==> config.mk <==
export PLATFORM = asap7
export DESIGN_NAME = block_loader_352
export DESIGN_NICKNAME = d
export VERILOG_FILES = /design/src/rtl/sha2_pkg.sv /design/src/rtl/block_loader_352.sv
export SDC_FILE = /design/constraint.sdc
export NUM_CORES = 1
export LEC_CHECK = 0
export BUFFER_PORTS_ARGS = -buffer_cell BUFx2_ASAP7_75t_R
export CORE_UTILIZATION = 50
export CORNER = TC
export CTS_BUF_LIST = BUFx4_ASAP7_75t_R BUFx8_ASAP7_75t_R BUFx16f_ASAP7_75t_R
export DETAILED_ROUTE_END_ITERATION = 8
export MAX_ROUTING_LAYER = M5
export PLACE_DENSITY_LB_ADDON = 0.1
export SLEW_MARGIN = 0
export SYNTH_ARGS = -nofsm -noshare
export SYNTH_HDL_FRONTEND = slang
export SYNTH_SLANG_ARGS = --single-unit
==> constraint.sdc <==
# times in ps, capacitances in fF
create_clock -name CLK -period 1360 [get_ports CLK]
set_clock_uncertainty 20 [all_clocks]
set_input_delay 136 -clock CLK [delete_from_list [all_inputs] [get_ports CLK]]
set_output_delay 136 -clock CLK [all_outputs]
set_load 5 [all_outputs]
==> src/rtl/sha2_pkg.sv <==
// Shared definitions for the double SHA-256 datapath.
//   WORD_W         : message word width
//   NUM_WORDS_352  : words packed into one 352-bit block
//   loader_state_e : block loader FSM states
package sha2_pkg;

    localparam int unsigned WORD_W        = 32;
    localparam int unsigned NUM_WORDS_352 = 11;

    typedef enum logic {
        FILL = 1'b0,
        HOLD = 1'b1
    } loader_state_e;

endpackage

==> src/rtl/block_loader_352.sv <==
// Word-serial front end for the 352-bit block memory. Packs NUM_WORDS
// 32-bit words big-endian into one block and hands it off with a
// single-cycle write strobe once the downstream stage is ready.
//
// Ports:
//   CLK, RST    clock (rising edge), asynchronous active-high reset
//   clear       synchronous flush of any partial or pending block
//   in_valid    input word valid
//   in_first    accepted word is word 0 of a block
//   in_word     input message word
//   in_ready    loader can accept a word this cycle
//   dn_ready    downstream can take a block this cycle
//   write_en    one-cycle block write strobe (block_out valid with it)
//   block_out   packed block, word 0 in the most significant slot
//   word_cnt    words collected so far (0..NUM_WORDS)
//   blk_cnt     blocks handed off, wraps modulo 2^16
//   err         sticky framing error, cleared only by clear or RST
module block_loader_352
    import sha2_pkg::*;
#(
    parameter int unsigned WORD_W    = sha2_pkg::WORD_W,
    parameter int unsigned NUM_WORDS = sha2_pkg::NUM_WORDS_352,
    parameter int unsigned CNT_W     = 4
) (
    input  logic                        CLK,
    input  logic                        RST,
    input  logic                        clear,
    input  logic                        in_valid,
    input  logic                        in_first,
    input  logic [WORD_W-1:0]           in_word,
    output logic                        in_ready,
    input  logic                        dn_ready,
    output logic                        write_en,
    output logic [WORD_W*NUM_WORDS-1:0] block_out,
    output logic [CNT_W-1:0]            word_cnt,
    output logic [15:0]                 blk_cnt,
    output logic                        err
);

    localparam int unsigned      BLOCK_W   = WORD_W * NUM_WORDS;
    localparam logic [CNT_W-1:0] LAST_SLOT = CNT_W'(NUM_WORDS - 1);

    loader_state_e    state_q;
    loader_state_e    state_d;
    logic             accept;
    logic             framing_bad;
    logic [CNT_W-1:0] wr_idx;

    always_comb begin
        in_ready    = (state_q == FILL) && !clear;
        write_en    = (state_q == HOLD) && dn_ready && !clear;
        accept      = in_valid && in_ready;
        // A continuation word with nothing collected has no block to join.
        framing_bad = accept && !in_first && (word_cnt == '0);
        // in_first always restarts at slot 0, whatever was collected.
        wr_idx      = in_first ? '0 : word_cnt;

        state_d = state_q;
        if (clear) begin
            state_d = FILL;
        end else begin
            unique case (state_q)
                FILL: if (accept && !framing_bad && (wr_idx == LAST_SLOT)) state_d = HOLD;
                HOLD: if (write_en) state_d = FILL;
                default: state_d = FILL;
            endcase
        end
    end

    always_ff @(posedge CLK or posedge RST) begin
        if (RST) state_q <= FILL;
        else     state_q <= state_d;
    end

    always_ff @(posedge CLK or posedge RST) begin
        if (RST) begin
            block_out <= '0;
            word_cnt  <= '0;
            blk_cnt   <= '0;
            err       <= 1'b0;
        end else if (clear) begin
            // block_out and blk_cnt are deliberately left untouched.
            word_cnt <= '0;
            err      <= 1'b0;
        end else if (accept) begin
            if (framing_bad) begin
                err <= 1'b1;
            end else begin
                for (int unsigned i = 0; i < NUM_WORDS; i++) begin
                    if (wr_idx == CNT_W'(i))
                        block_out[BLOCK_W-1-i*WORD_W -: WORD_W] <= in_word;
                end
                word_cnt <= wr_idx + 1'b1;
            end
        end else if (write_en) begin
            word_cnt <= '0;
            blk_cnt  <= blk_cnt + 16'd1;
        end
    end

endmodule

==> run metrics, run 1 <==
# resized after CTS 0; DRC 0; Hold Path Origin err; Reg2Reg Setup Slack 780 ps; CP startpoint kind flip-flop; Setup Viol. Count Final 0; H-tree levels 1; DR WL/cell 2.64 µm; FP Rows 81; PortBufs 412; crit path max fanout 33; clock tree sinks 374; CP Capture Point block_out[198]; Die X-Extent 24.1 µm; yosys warns 1; share of cells above drive strength 1 35.6%; final WL 6710 µm; sequential area share after synthesis 57.9%; Critical Path RT 1419 ps; GRT overflow 0; CP Launch Point word_cnt[0]; maxcap violations 0; Slew HR 8.99%; worst hold path type reg2reg; Distinct cells, synth 24; PnR Total Power 0.617 mW; fin util 61.1%; r2r worst-path depth 4; Placement Setup Slack 761 ps; drt first pass iters 4; M2 Wirelength 2330 µm; Mapped Area 245 µm²; die height 24.1 µm; Hold Slack 40.6 ps; Tcrit/Tclk final 42.6%; Worst Tran Pin Value 291 ps; commonest non-fill, non-tap cell in the layout BUFx2; Final GP Congestion 0.632; DRT iter0 DRCs 557; Worst Setup End Kind flip-flop; vias in the first global route 16,020; HPWL Detailed 4660 µm; Die Area 582 µm²; Area after DPL 287 µm²; CP Class reg2reg; Setup Fix Bufs, Post-CTS 0; clock slew seen by the registers of the worst setup and hold paths 19 ps; Worst EP arrival 639 ps; reg2reg start word_cnt[0]; most frequent cells in the layout BUFx2 (412), INVx1 (376), DFFASRHQNx1 (374), TIEHIx1 (374), OA21x2 (355); NumNets Final 2,405; overall routing resource usage 17.6%; Clk Latency, worst-skew pair 93 ps; Final Max Slew Viols 0; Initial Util 50.7%; DP Cell Count 2,506; via count 18,237; Tmin final 580 ps; global-route wire length before repair 9790 µm; Max Fclk 1720 MHz; Layout area overhead 20.6%; clk buf depth 3; Setup WS post-layout 780 ps; final setup TNS 0 ps; syn_area_per_cell 0.146 µm²; Max VDD drop 2.16 mV; I/O pins 413; largest net degree at the start of global routing 133; via/cell ratio 7.17; P per Cell Area 2090 nW/µm²; CTS tree built; RSZ-0062 raised after global routing false; design area 295 µm²; Routed Antenna Nets 0; FF-to-FF End block_out[198]; Hold-fix buffers, CTS 0; Leak 235 nW; Synth Instances 1,681; M3 WL 3120 µm; status finished clean; Non-Filler Instances 2,543; # fillers 2,620; root buf cell BUFx8; Seq cells post-synth 374; antenna fix cells 0; clock buffer count from CTS 21; total core area 483 µm²; Final Hold Violating Endpoints 0; Routed M4 length 1010 µm
## layer usage
metal	global-route usage, %	vias to the layer above	part of all wire, %
M7	-	-	0
M4	5.35	269	15
M5	2.89	0	3.7
M2	32.4	10122	35
M3	26.2	1603	47
M1	-	6243	-
M6	-	0	0
## worst min-delay path by stage
stage                     end  slack (ps)  cells after the start
after global routing      err          41                      1
final                     err          41                      1
after global placement    err          39                      1
after floorplan           err          36                      1
after CTS                 err          39                      1
after detailed placement  err          39                      1
## critical path: stages (launching register included)
cell	delay [ps]
DFFASRHQNx1	114
NAND2x1	34
OR3x1	126
NOR2x1	178
OA21x2	63
## synthesized netlist by cell type
library cell,count,area share [%]
DFFASRHQNx1,374,58
OR5x1,7,0.33
AOI21x1,3,0.14
AND2x2,3,0.11
OR2x2,2,0.071
BUFx3,20,0.71
XNOR2x2,13,0.85
OA211x2,3,0.14
NOR2x1,9,0.32
XNOR2x1,2,0.14
OR3x1,173,6.2
INVx2,2,0.048
AND4x1,2,0.083
AO21x1,130,4.6
AOI211x1,1,0.071
OA21x2,355,15
BUFx2,120,3.6
TIEHIx1,1,0.018
OR4x1,7,0.29
AND3x1,2,0.071
NAND2x1,73,2.6
OAI21x1,1,0.048
INVx1,377,6.7
AO32x1,1,0.048
## registers in the layout, summed over array words and instances, names as in the netlist
signal	count
block_out	352
blk_cnt	16
word_cnt	4
err	1
state_q	1
## kinds of logic (layout without fill, tap and decap cells)
family	after synthesis	count (layout)	share of synthesized area, %
other	1	374	0.0179
flip-flops	374	374	57.9
AO/OA/AOI/OAI	494	494	19.9
AND/OR/NAND/NOR	278	278	10.1
XOR/XNOR	15	15	0.995
buffers and inverters	519	846	11.1
## power breakdown
group	leakage [nW]	total, mW	switching (mW)	internal (mW)
registers	56.8	0.248	0.0122	0.236
clock network	11.8	0.226	0.117	0.109
logic	166	0.143	0.0914	0.0518
## area by class of cell
class,count,area [µm²],area share [%]
clock buffer,25,6.78,2.30
clock inverter,12,1.28,0.435
multi-input combinational,787,75.8,25.7
tie,374,16.4,5.54
timing repair buffer,430,31.8,10.8
sequential,374,142,48.0
tap,162,4.72,1.60
inverter,379,16.7,5.64
Power figures use the tool's default switching activity.
==> inputs of run 2 (changes only) <==
--- a/config.mk
+++ b/config.mk
@@ -5,6 +5,7 @@
 export SDC_FILE = /design/constraint.sdc
 export NUM_CORES = 1
 export LEC_CHECK = 0
+export ABC_AREA = 1
 export BUFFER_PORTS_ARGS = -buffer_cell BUFx2_ASAP7_75t_R
 export CORE_UTILIZATION = 50
 export CORNER = TC
==> constraint.sdc (replaced) <==
# times in ps, capacitances in fF
create_clock -name CLK -period 521 [get_ports CLK]
set_clock_uncertainty 20 [all_clocks]
set_input_delay 52.1 -clock CLK [delete_from_list [all_inputs] [get_ports CLK]]
set_output_delay 52.1 -clock CLK [all_outputs]
set_load 5 [all_outputs]
==> run metrics, run 2 <==
status finished clean; Hold Path Origin in_word[18]; global-route wire length before repair 10,200 µm (+4.2%); worst hold path type in2reg; final WL 6750 µm (+0.55%); FP Rows 87 (+7.4%); CTS tree built; clock tree sinks 374 (unchanged); Die Area 658 µm² (+13%); Hold-fix buffers, CTS 45 (+45); Reg with most FFs block_out; DRC 0 (unchanged); largest net degree at the start of global routing 77 (-42%); DR WL/cell 2.42 µm (-8.4%); vias in the first global route 17,030 (+6.3%); share of cells above drive strength 1 28.2% (-7.4 points); Setup Fix Bufs, Post-CTS 0 (unchanged); # resized after CTS 0 (unchanged); die height 25.7 µm (+6.4%); GRT overflow 0 (unchanged); Routed M4 length 720 µm (-29%); overall routing resource usage 15.9% (-1.7 points); Worst EP arrival 478 ps (-161 ps); crit path max fanout 41 (+24%); reg2reg start state_q; WHS Path Cells 4 (+3); CP startpoint kind flip-flop; Worst Tran Pin Value 259 ps (-31.9 ps); HPWL Detailed 4820 µm (+3.4%); Leak 266 nW (+13%); Comb pwr share 27.3% (+4.1 points); count leader, synth INVx1; Yosys top cell area share 50.7% (-7.3 points); H-tree levels 1 (unchanged); clock slew seen by the registers of the worst setup and hold paths 18 ps (about the same); root buf cell BUFx8; total core area 554 µm² (+15%); Mapped Area 280 µm² (+14%); area leader, netlist DFFASRHQNx1; top flop regs block_out: 352 flops, blk_cnt: 16 flops, word_cnt: 4 flops; Max VDD drop 2.62 mV (+22%); Synth Instances 1,844 (+9.7%); r2r worst-path depth 6 (+2); yosys warns 1 (unchanged); Post-synth top flop DFFASRHQNx1; Distinct cells, synth 31 (+29%); antenna fix cells 0 (unchanged); Post-synth top cells INVx1 (404), DFFASRHQNx1 (374), NAND2x1 (206); maxcap violations 0 (unchanged); FFs w/ async S/R, synth 100% (unchanged); drt first pass iters 4 (unchanged); Max Fclk 2390 MHz (+39%); Area after DPL 322 µm² (+12%); Clk Latency, worst-skew pair 93 ps (about the same); clk buf depth 3 (unchanged); design area 334 µm² (+13%); Initial Util 50.5% (-0.18 points); PortBufs 412 (unchanged); FF-to-FF End block_out[145]; NumNets Final 2,642 (+9.9%); Slew HR 19.0% (+10 points); syn_area_per_cell 0.152 µm² (+4.2%); commonest non-fill, non-tap cell in the layout BUFx2; Switch Pwr 0.723 mW (+230%); final setup TNS 0 ps (unchanged); CP Class reg2reg; DRT iter0 DRCs 360 (-35%); RSZ-0062 raised after global routing false; Routed Antenna Nets 0 (unchanged); M2 Wirelength 2520 µm (+8.0%); Seq cells post-synth 374 (unchanged); Setup WS post-layout 103 ps (-677 ps); most frequent cells in the layout BUFx2 (459), INVx1 (403), DFFASRHQNx1 (374), TIEHIx1 (374), NAND2x1 (206); Int Power 1.30 mW (+230%); via count 18,641 (+2.2%); Seq pwr share 41.0% (+0.8 points); Tcrit/Tclk final 80.3% (+38 points); Setup Viol. Count Final 0 (unchanged); clock buffer count from CTS 22 (+4.8%); Min-Delay Endpoint block_out[210]; max reg flops 352 (unchanged); PnR Total Power 2.02 mW (+230%); I/O pins 413 (unchanged); Critical Path RT 581 ps (-838 ps); Final Hold Violating Endpoints 0 (unchanged); M3 WL 3280 µm (+5.0%); Layout area overhead 19.4%; sequential area share after synthesis 50.7% (-7.3 points); Die X-Extent 25.7 µm (+6.4%); Placement Setup Slack 121 ps (-641 ps); Final GP Congestion 0.633 (+0.11%); via/cell ratio 6.67 (-6.9%); Tmin final 418 ps (-162 ps); Worst Setup End Kind flip-flop; Reg2Reg Setup Slack 103 ps (-677 ps); switch share 35.7% (+0.083 points); P per Cell Area 6050 nW/µm² (+190%); synth top area cells DFFASRHQNx1 (51%), NOR2x2 (8.5%), OAI21x1 (6.9%), NAND2x1 (6.4%), INVx1 (6.3%); share of total power in the clock network 31.7% (-4.8 points); Final Max Slew Viols 0 (unchanged)
==> run 2: cell count changes after synthesis, sizes merged, moves of 99 or more <==
cell	before	now
OA21	355	3
AOI21	3	102
OAI21	1	165
OR3	173	0
NAND2	73	209
NOR2	9	279
==> run 2: stage by stage <==
| stage | utilization, % | instances | hold slack [ps] |
|---|---|---|---|
| 2_1_floorplan | - | 2217 | 34.8 |
| 5_1_grt | 60.3 | 2793 | 0.406 |
| 4_1_cts | 60.3 | 2791 | 0.144 |
| 6_report | 60.3 | 2793 | 2.59 |
| 3_5_place_dp | 58.0 | 2707 | 36.9 |
| 3_3_place_gp | 58.0 | 2707 | 36.6 |
==> run 2: power groups by stage <==
| stage | Sequential [mW] | Combinational [mW] | Clock (mW) |
|---|---|---|---|
| after floorplan | 0.847 | 0.411 | 0 |
| after global placement | 0.846 | 0.545 | 0 |
| after detailed placement | 0.847 | 0.547 | 0 |
| after CTS | 0.830 | 0.555 | 0.645 |
| after global routing | 0.832 | 0.576 | 0.668 |
| final | 0.829 | 0.552 | 0.641 |
==> run 2: area by class of cell <==
type	instances	area, µm²
Timing Repair Buffer	488	37.2
Tap cell	174	5.07
Clock inverter	8	0.889
Tie cell	374	16.4
Inverter	412	18.3
Clock buffer	31	8.19
Sequential cell	374	142
Multi-Input combinational cell	932	106
Fill cell	2994	220
==> run 2: logic make-up (layout without fill, tap and decap cells) <==
kind of cell / count (synthesis) / count (layout) / share of synthesized area (%)
AO/OA/AOI/OAI: 336 / 336 / 13.3
XOR/XNOR: 12 / 12 / 0.688
buffers and inverters: 537 / 939 / 11.3
flip-flops: 374 / 374 / 50.7
other: 1 / 374 / 0.0156
AND/OR/NAND/NOR: 584 / 584 / 24.0
==> run 2: worst max path at each step <==
stage	startpoint	endpoint	slack, ps	cells past startpoint
finish	state_q	block_out[145]	103	6
global route	state_q	block_out[142]	95	6
CTS	word_cnt[3]	block_out[333]	112	8
detailed placement	clear	block_out[16]	121	8
global placement	word_cnt[3]	block_out[333]	127	8
floorplan	RST	blk_cnt[0]	112	1
==> run 2: routing by layer <==
| metal | share of wire (%) | GRT usage (%) | up-vias |
|---|---|---|---|
| M3 | 49 | 24.3 | 1224 |
| M2 | 37 | 29.8 | 10575 |
| M5 | 3.4 | 2.73 | 0 |
| M6 | 0 | - | 0 |
| M1 | - | - | 6573 |
| M7 | 0 | - | - |
| M4 | 11 | 3.19 | 269 |
==> run 2: critical path: stages, from the launching register on <==
cell and delay [ps]:
DFFASRHQNx1 81, NAND3x2 49, INVx3 23, AND3x1 36, BUFx3 69, NAND3x1 53, OAI21x1 19
==> inputs of run 3 (changes only) <==
==> constraint.sdc (replaced) <==
# times in ps, capacitances in fF
create_clock -name CLK -period 360 [get_ports CLK]
set_clock_uncertainty 20 [all_clocks]
set_input_delay 36 -clock CLK [delete_from_list [all_inputs] [get_ports CLK]]
set_output_delay 36 -clock CLK [all_outputs]
set_load 5 [all_outputs]
==> run metrics, run 3 (synthesis results as in run 2) <==
CP startpoint kind flip-flop; Reg with most FFs block_out; Layout area overhead 22.3%; die height 25.7 µm (unchanged); share of cells above drive strength 1 31.1% (+2.9 points); GRT overflow 0 (unchanged); final setup TNS 0 ps (unchanged); most frequent cells in the layout BUFx2 (545), INVx1 (403), DFFASRHQNx1 (374), TIEHIx1 (374), NAND2x1 (205); Worst Setup End Kind flip-flop; Max Fclk 2790 MHz (+17%); NumNets Final 2,749 (+4.0%); Reg2Reg Setup Slack 2 ps (-101 ps); antenna fix cells 0 (unchanged); worst hold path type in2reg; Comb pwr share 28.6% (+1.3 points); Tmin final 358 ps (-60.4 ps); commonest non-fill, non-tap cell in the layout BUFx2; overall routing resource usage 17.3% (+1.4 points); switch share 36.7% (+0.95 points); DR WL/cell 2.54 µm (+5.3%); Non-Filler Instances 2,899 (+3.8%); FF-to-FF End block_out[323]; Final GP Congestion 0.641 (+1.2%); top flop regs block_out: 352 flops, blk_cnt: 16 flops, word_cnt: 4 flops; Min-Delay Endpoint block_out[254]; Worst EP arrival 406 ps (-72 ps); CP Class reg2reg; maxcap violations 0 (unchanged); global-route wire length before repair 10,900 µm (+6.8%); M2 Wirelength 2620 µm (+4.0%); status finished clean; Worst Tran Pin Value 193 ps (-66.1 ps); Max VDD drop 3.44 mV (+31%); I/O pins 413 (unchanged); DRC 0 (unchanged); Hold Path Origin in_word[30]; PortBufs 412 (unchanged); WHS Path Cells 4 (unchanged); Tcrit/Tclk final 99.4% (+19 points); FP Rows 87 (unchanged); Setup WS post-layout 2.14 ps (-101 ps); DR top layer M5; RSZ-0062 raised after global routing false; clock buffer count from CTS 21 (-4.5%); root buf cell BUFx8; Final Hold Violating Endpoints 0 (unchanged); Setup Viol. Count Final 0 (unchanged); Die X-Extent 25.7 µm (unchanged); CTS tree built; clk buf depth 3 (unchanged); clock slew seen by the registers of the worst setup and hold paths 18 ps (about the same); Slew HR 39.6% (+21 points); reg2reg start state_q; HPWL Detailed 5010 µm (+3.9%); Clk Latency, worst-skew pair 93 ps (about the same); clock tree sinks 374 (unchanged); Int Power 1.83 mW (+41%); fin util 61.8% (+1.5 points); Die Area 658 µm² (unchanged); Initial Util 50.5% (unchanged); M3 WL 3600 µm (+9.9%); via count 19,574 (+5.0%); largest net degree at the start of global routing 90 (+17%); Critical Path RT 408 ps (-173 ps); Final Max Slew Viols 0 (unchanged); P per Cell Area 8430 nW/µm² (+39%); DP Cell Count 2,726 (+0.70%); Switch Pwr 1.06 mW (+47%); share of total power in the clock network 29.8% (-1.9 points); via/cell ratio 6.75 (+1.2%); drt first pass iters 4 (unchanged); Routed Antenna Nets 0 (unchanged); Placement Setup Slack 12.1 ps (-108 ps); DRT iter0 DRCs 364 (+1.1%); vias in the first global route 17,738 (+4.2%); total core area 554 µm² (unchanged); crit path max fanout 22 (-46%); Leak 277 nW (+4.4%); Seq pwr share 41.6% (+0.6 points); final WL 7380 µm (+9.3%); H-tree levels 1 (unchanged); Routed M4 length 893 µm (+24%); r2r worst-path depth 6 (unchanged); max reg flops 352 (unchanged)
==> run 3: cell types whose count changed in the layout (fill, tap and decap cells not counted), sizes merged <==
| cell | change |
|---|---|
| CKINVDC | -1 |
| BUF | +102 |
| INV | +5 |
==> run 3: final cells by class <==
type / instances / area, µm²
Clock buffer: 25 / 6.93
Clock inverter: 12 / 0.919
Fill cell: 3009 / 212
Inverter: 412 / 18.3
Multi-Input combinational cell: 932 / 107
Sequential cell: 374 / 142
Tap cell: 174 / 5.07
Tie cell: 374 / 16.4
Timing Repair Buffer: 596 / 46.5
==> run 3: metrics by stage <==
step                power (mW)  area (µm²)  hold WS [ps]
global route              2.96         342          1.87
detailed placement        2.02         324          36.7
global placement          2.02         324          36.7
CTS                       2.89         342         0.246
finish                    2.89         342          6.57
floorplan                 1.82         296          20.9
==> run 3: worst max-delay path, stage by stage, from the launching register on <==
cell	delay, ps
DFFASRHQNx1	82
NAND3x2	47
NOR3x2	37
NAND3x2	32
BUFx10	33
NOR2x2	28
NOR2x2	12
==> run 3: worst max-delay path by stage <==
stage / cells past startpoint / end / startpoint
final: 6 / block_out[323] / state_q
after CTS: 3 / write_en / state_q
after global routing: 3 / write_en / state_q
after global placement: 6 / block_out[151] / word_cnt[2]
after floorplan: 9 / block_out[223] / state_q
after detailed placement: 6 / block_out[148] / word_cnt[2]
==> run 3: power groups by stage <==
stage               sequential, mW  clock (mW)  combinational [mW]
finish                        1.20       0.860               0.826
global route                  1.20       0.895               0.861
CTS                           1.20       0.863               0.828
detailed placement            1.22           0               0.796
global placement              1.22           0               0.792
floorplan                     1.22           0               0.595
==> run 3: metal layers <==
metal	global-route usage [%]	up-vias
M4	3.84	278
M1	-	6787
M5	2.92	0
M3	27.1	1442
M2	31.5	11067
M7	-	-
M6	-	0
==> run 3: what timing repair did <==
| item | in CTS | in global routing |
|---|---|---|
| endpoints found under the hold margin | 449 | 0 |
| cloned | 0 | 0 |
| setup buffers | 0 | 2 |
| setup endpoints to repair | 1 | 46 |
| hold buffers | 134 | 0 |
| pin swaps | 0 | 1 |
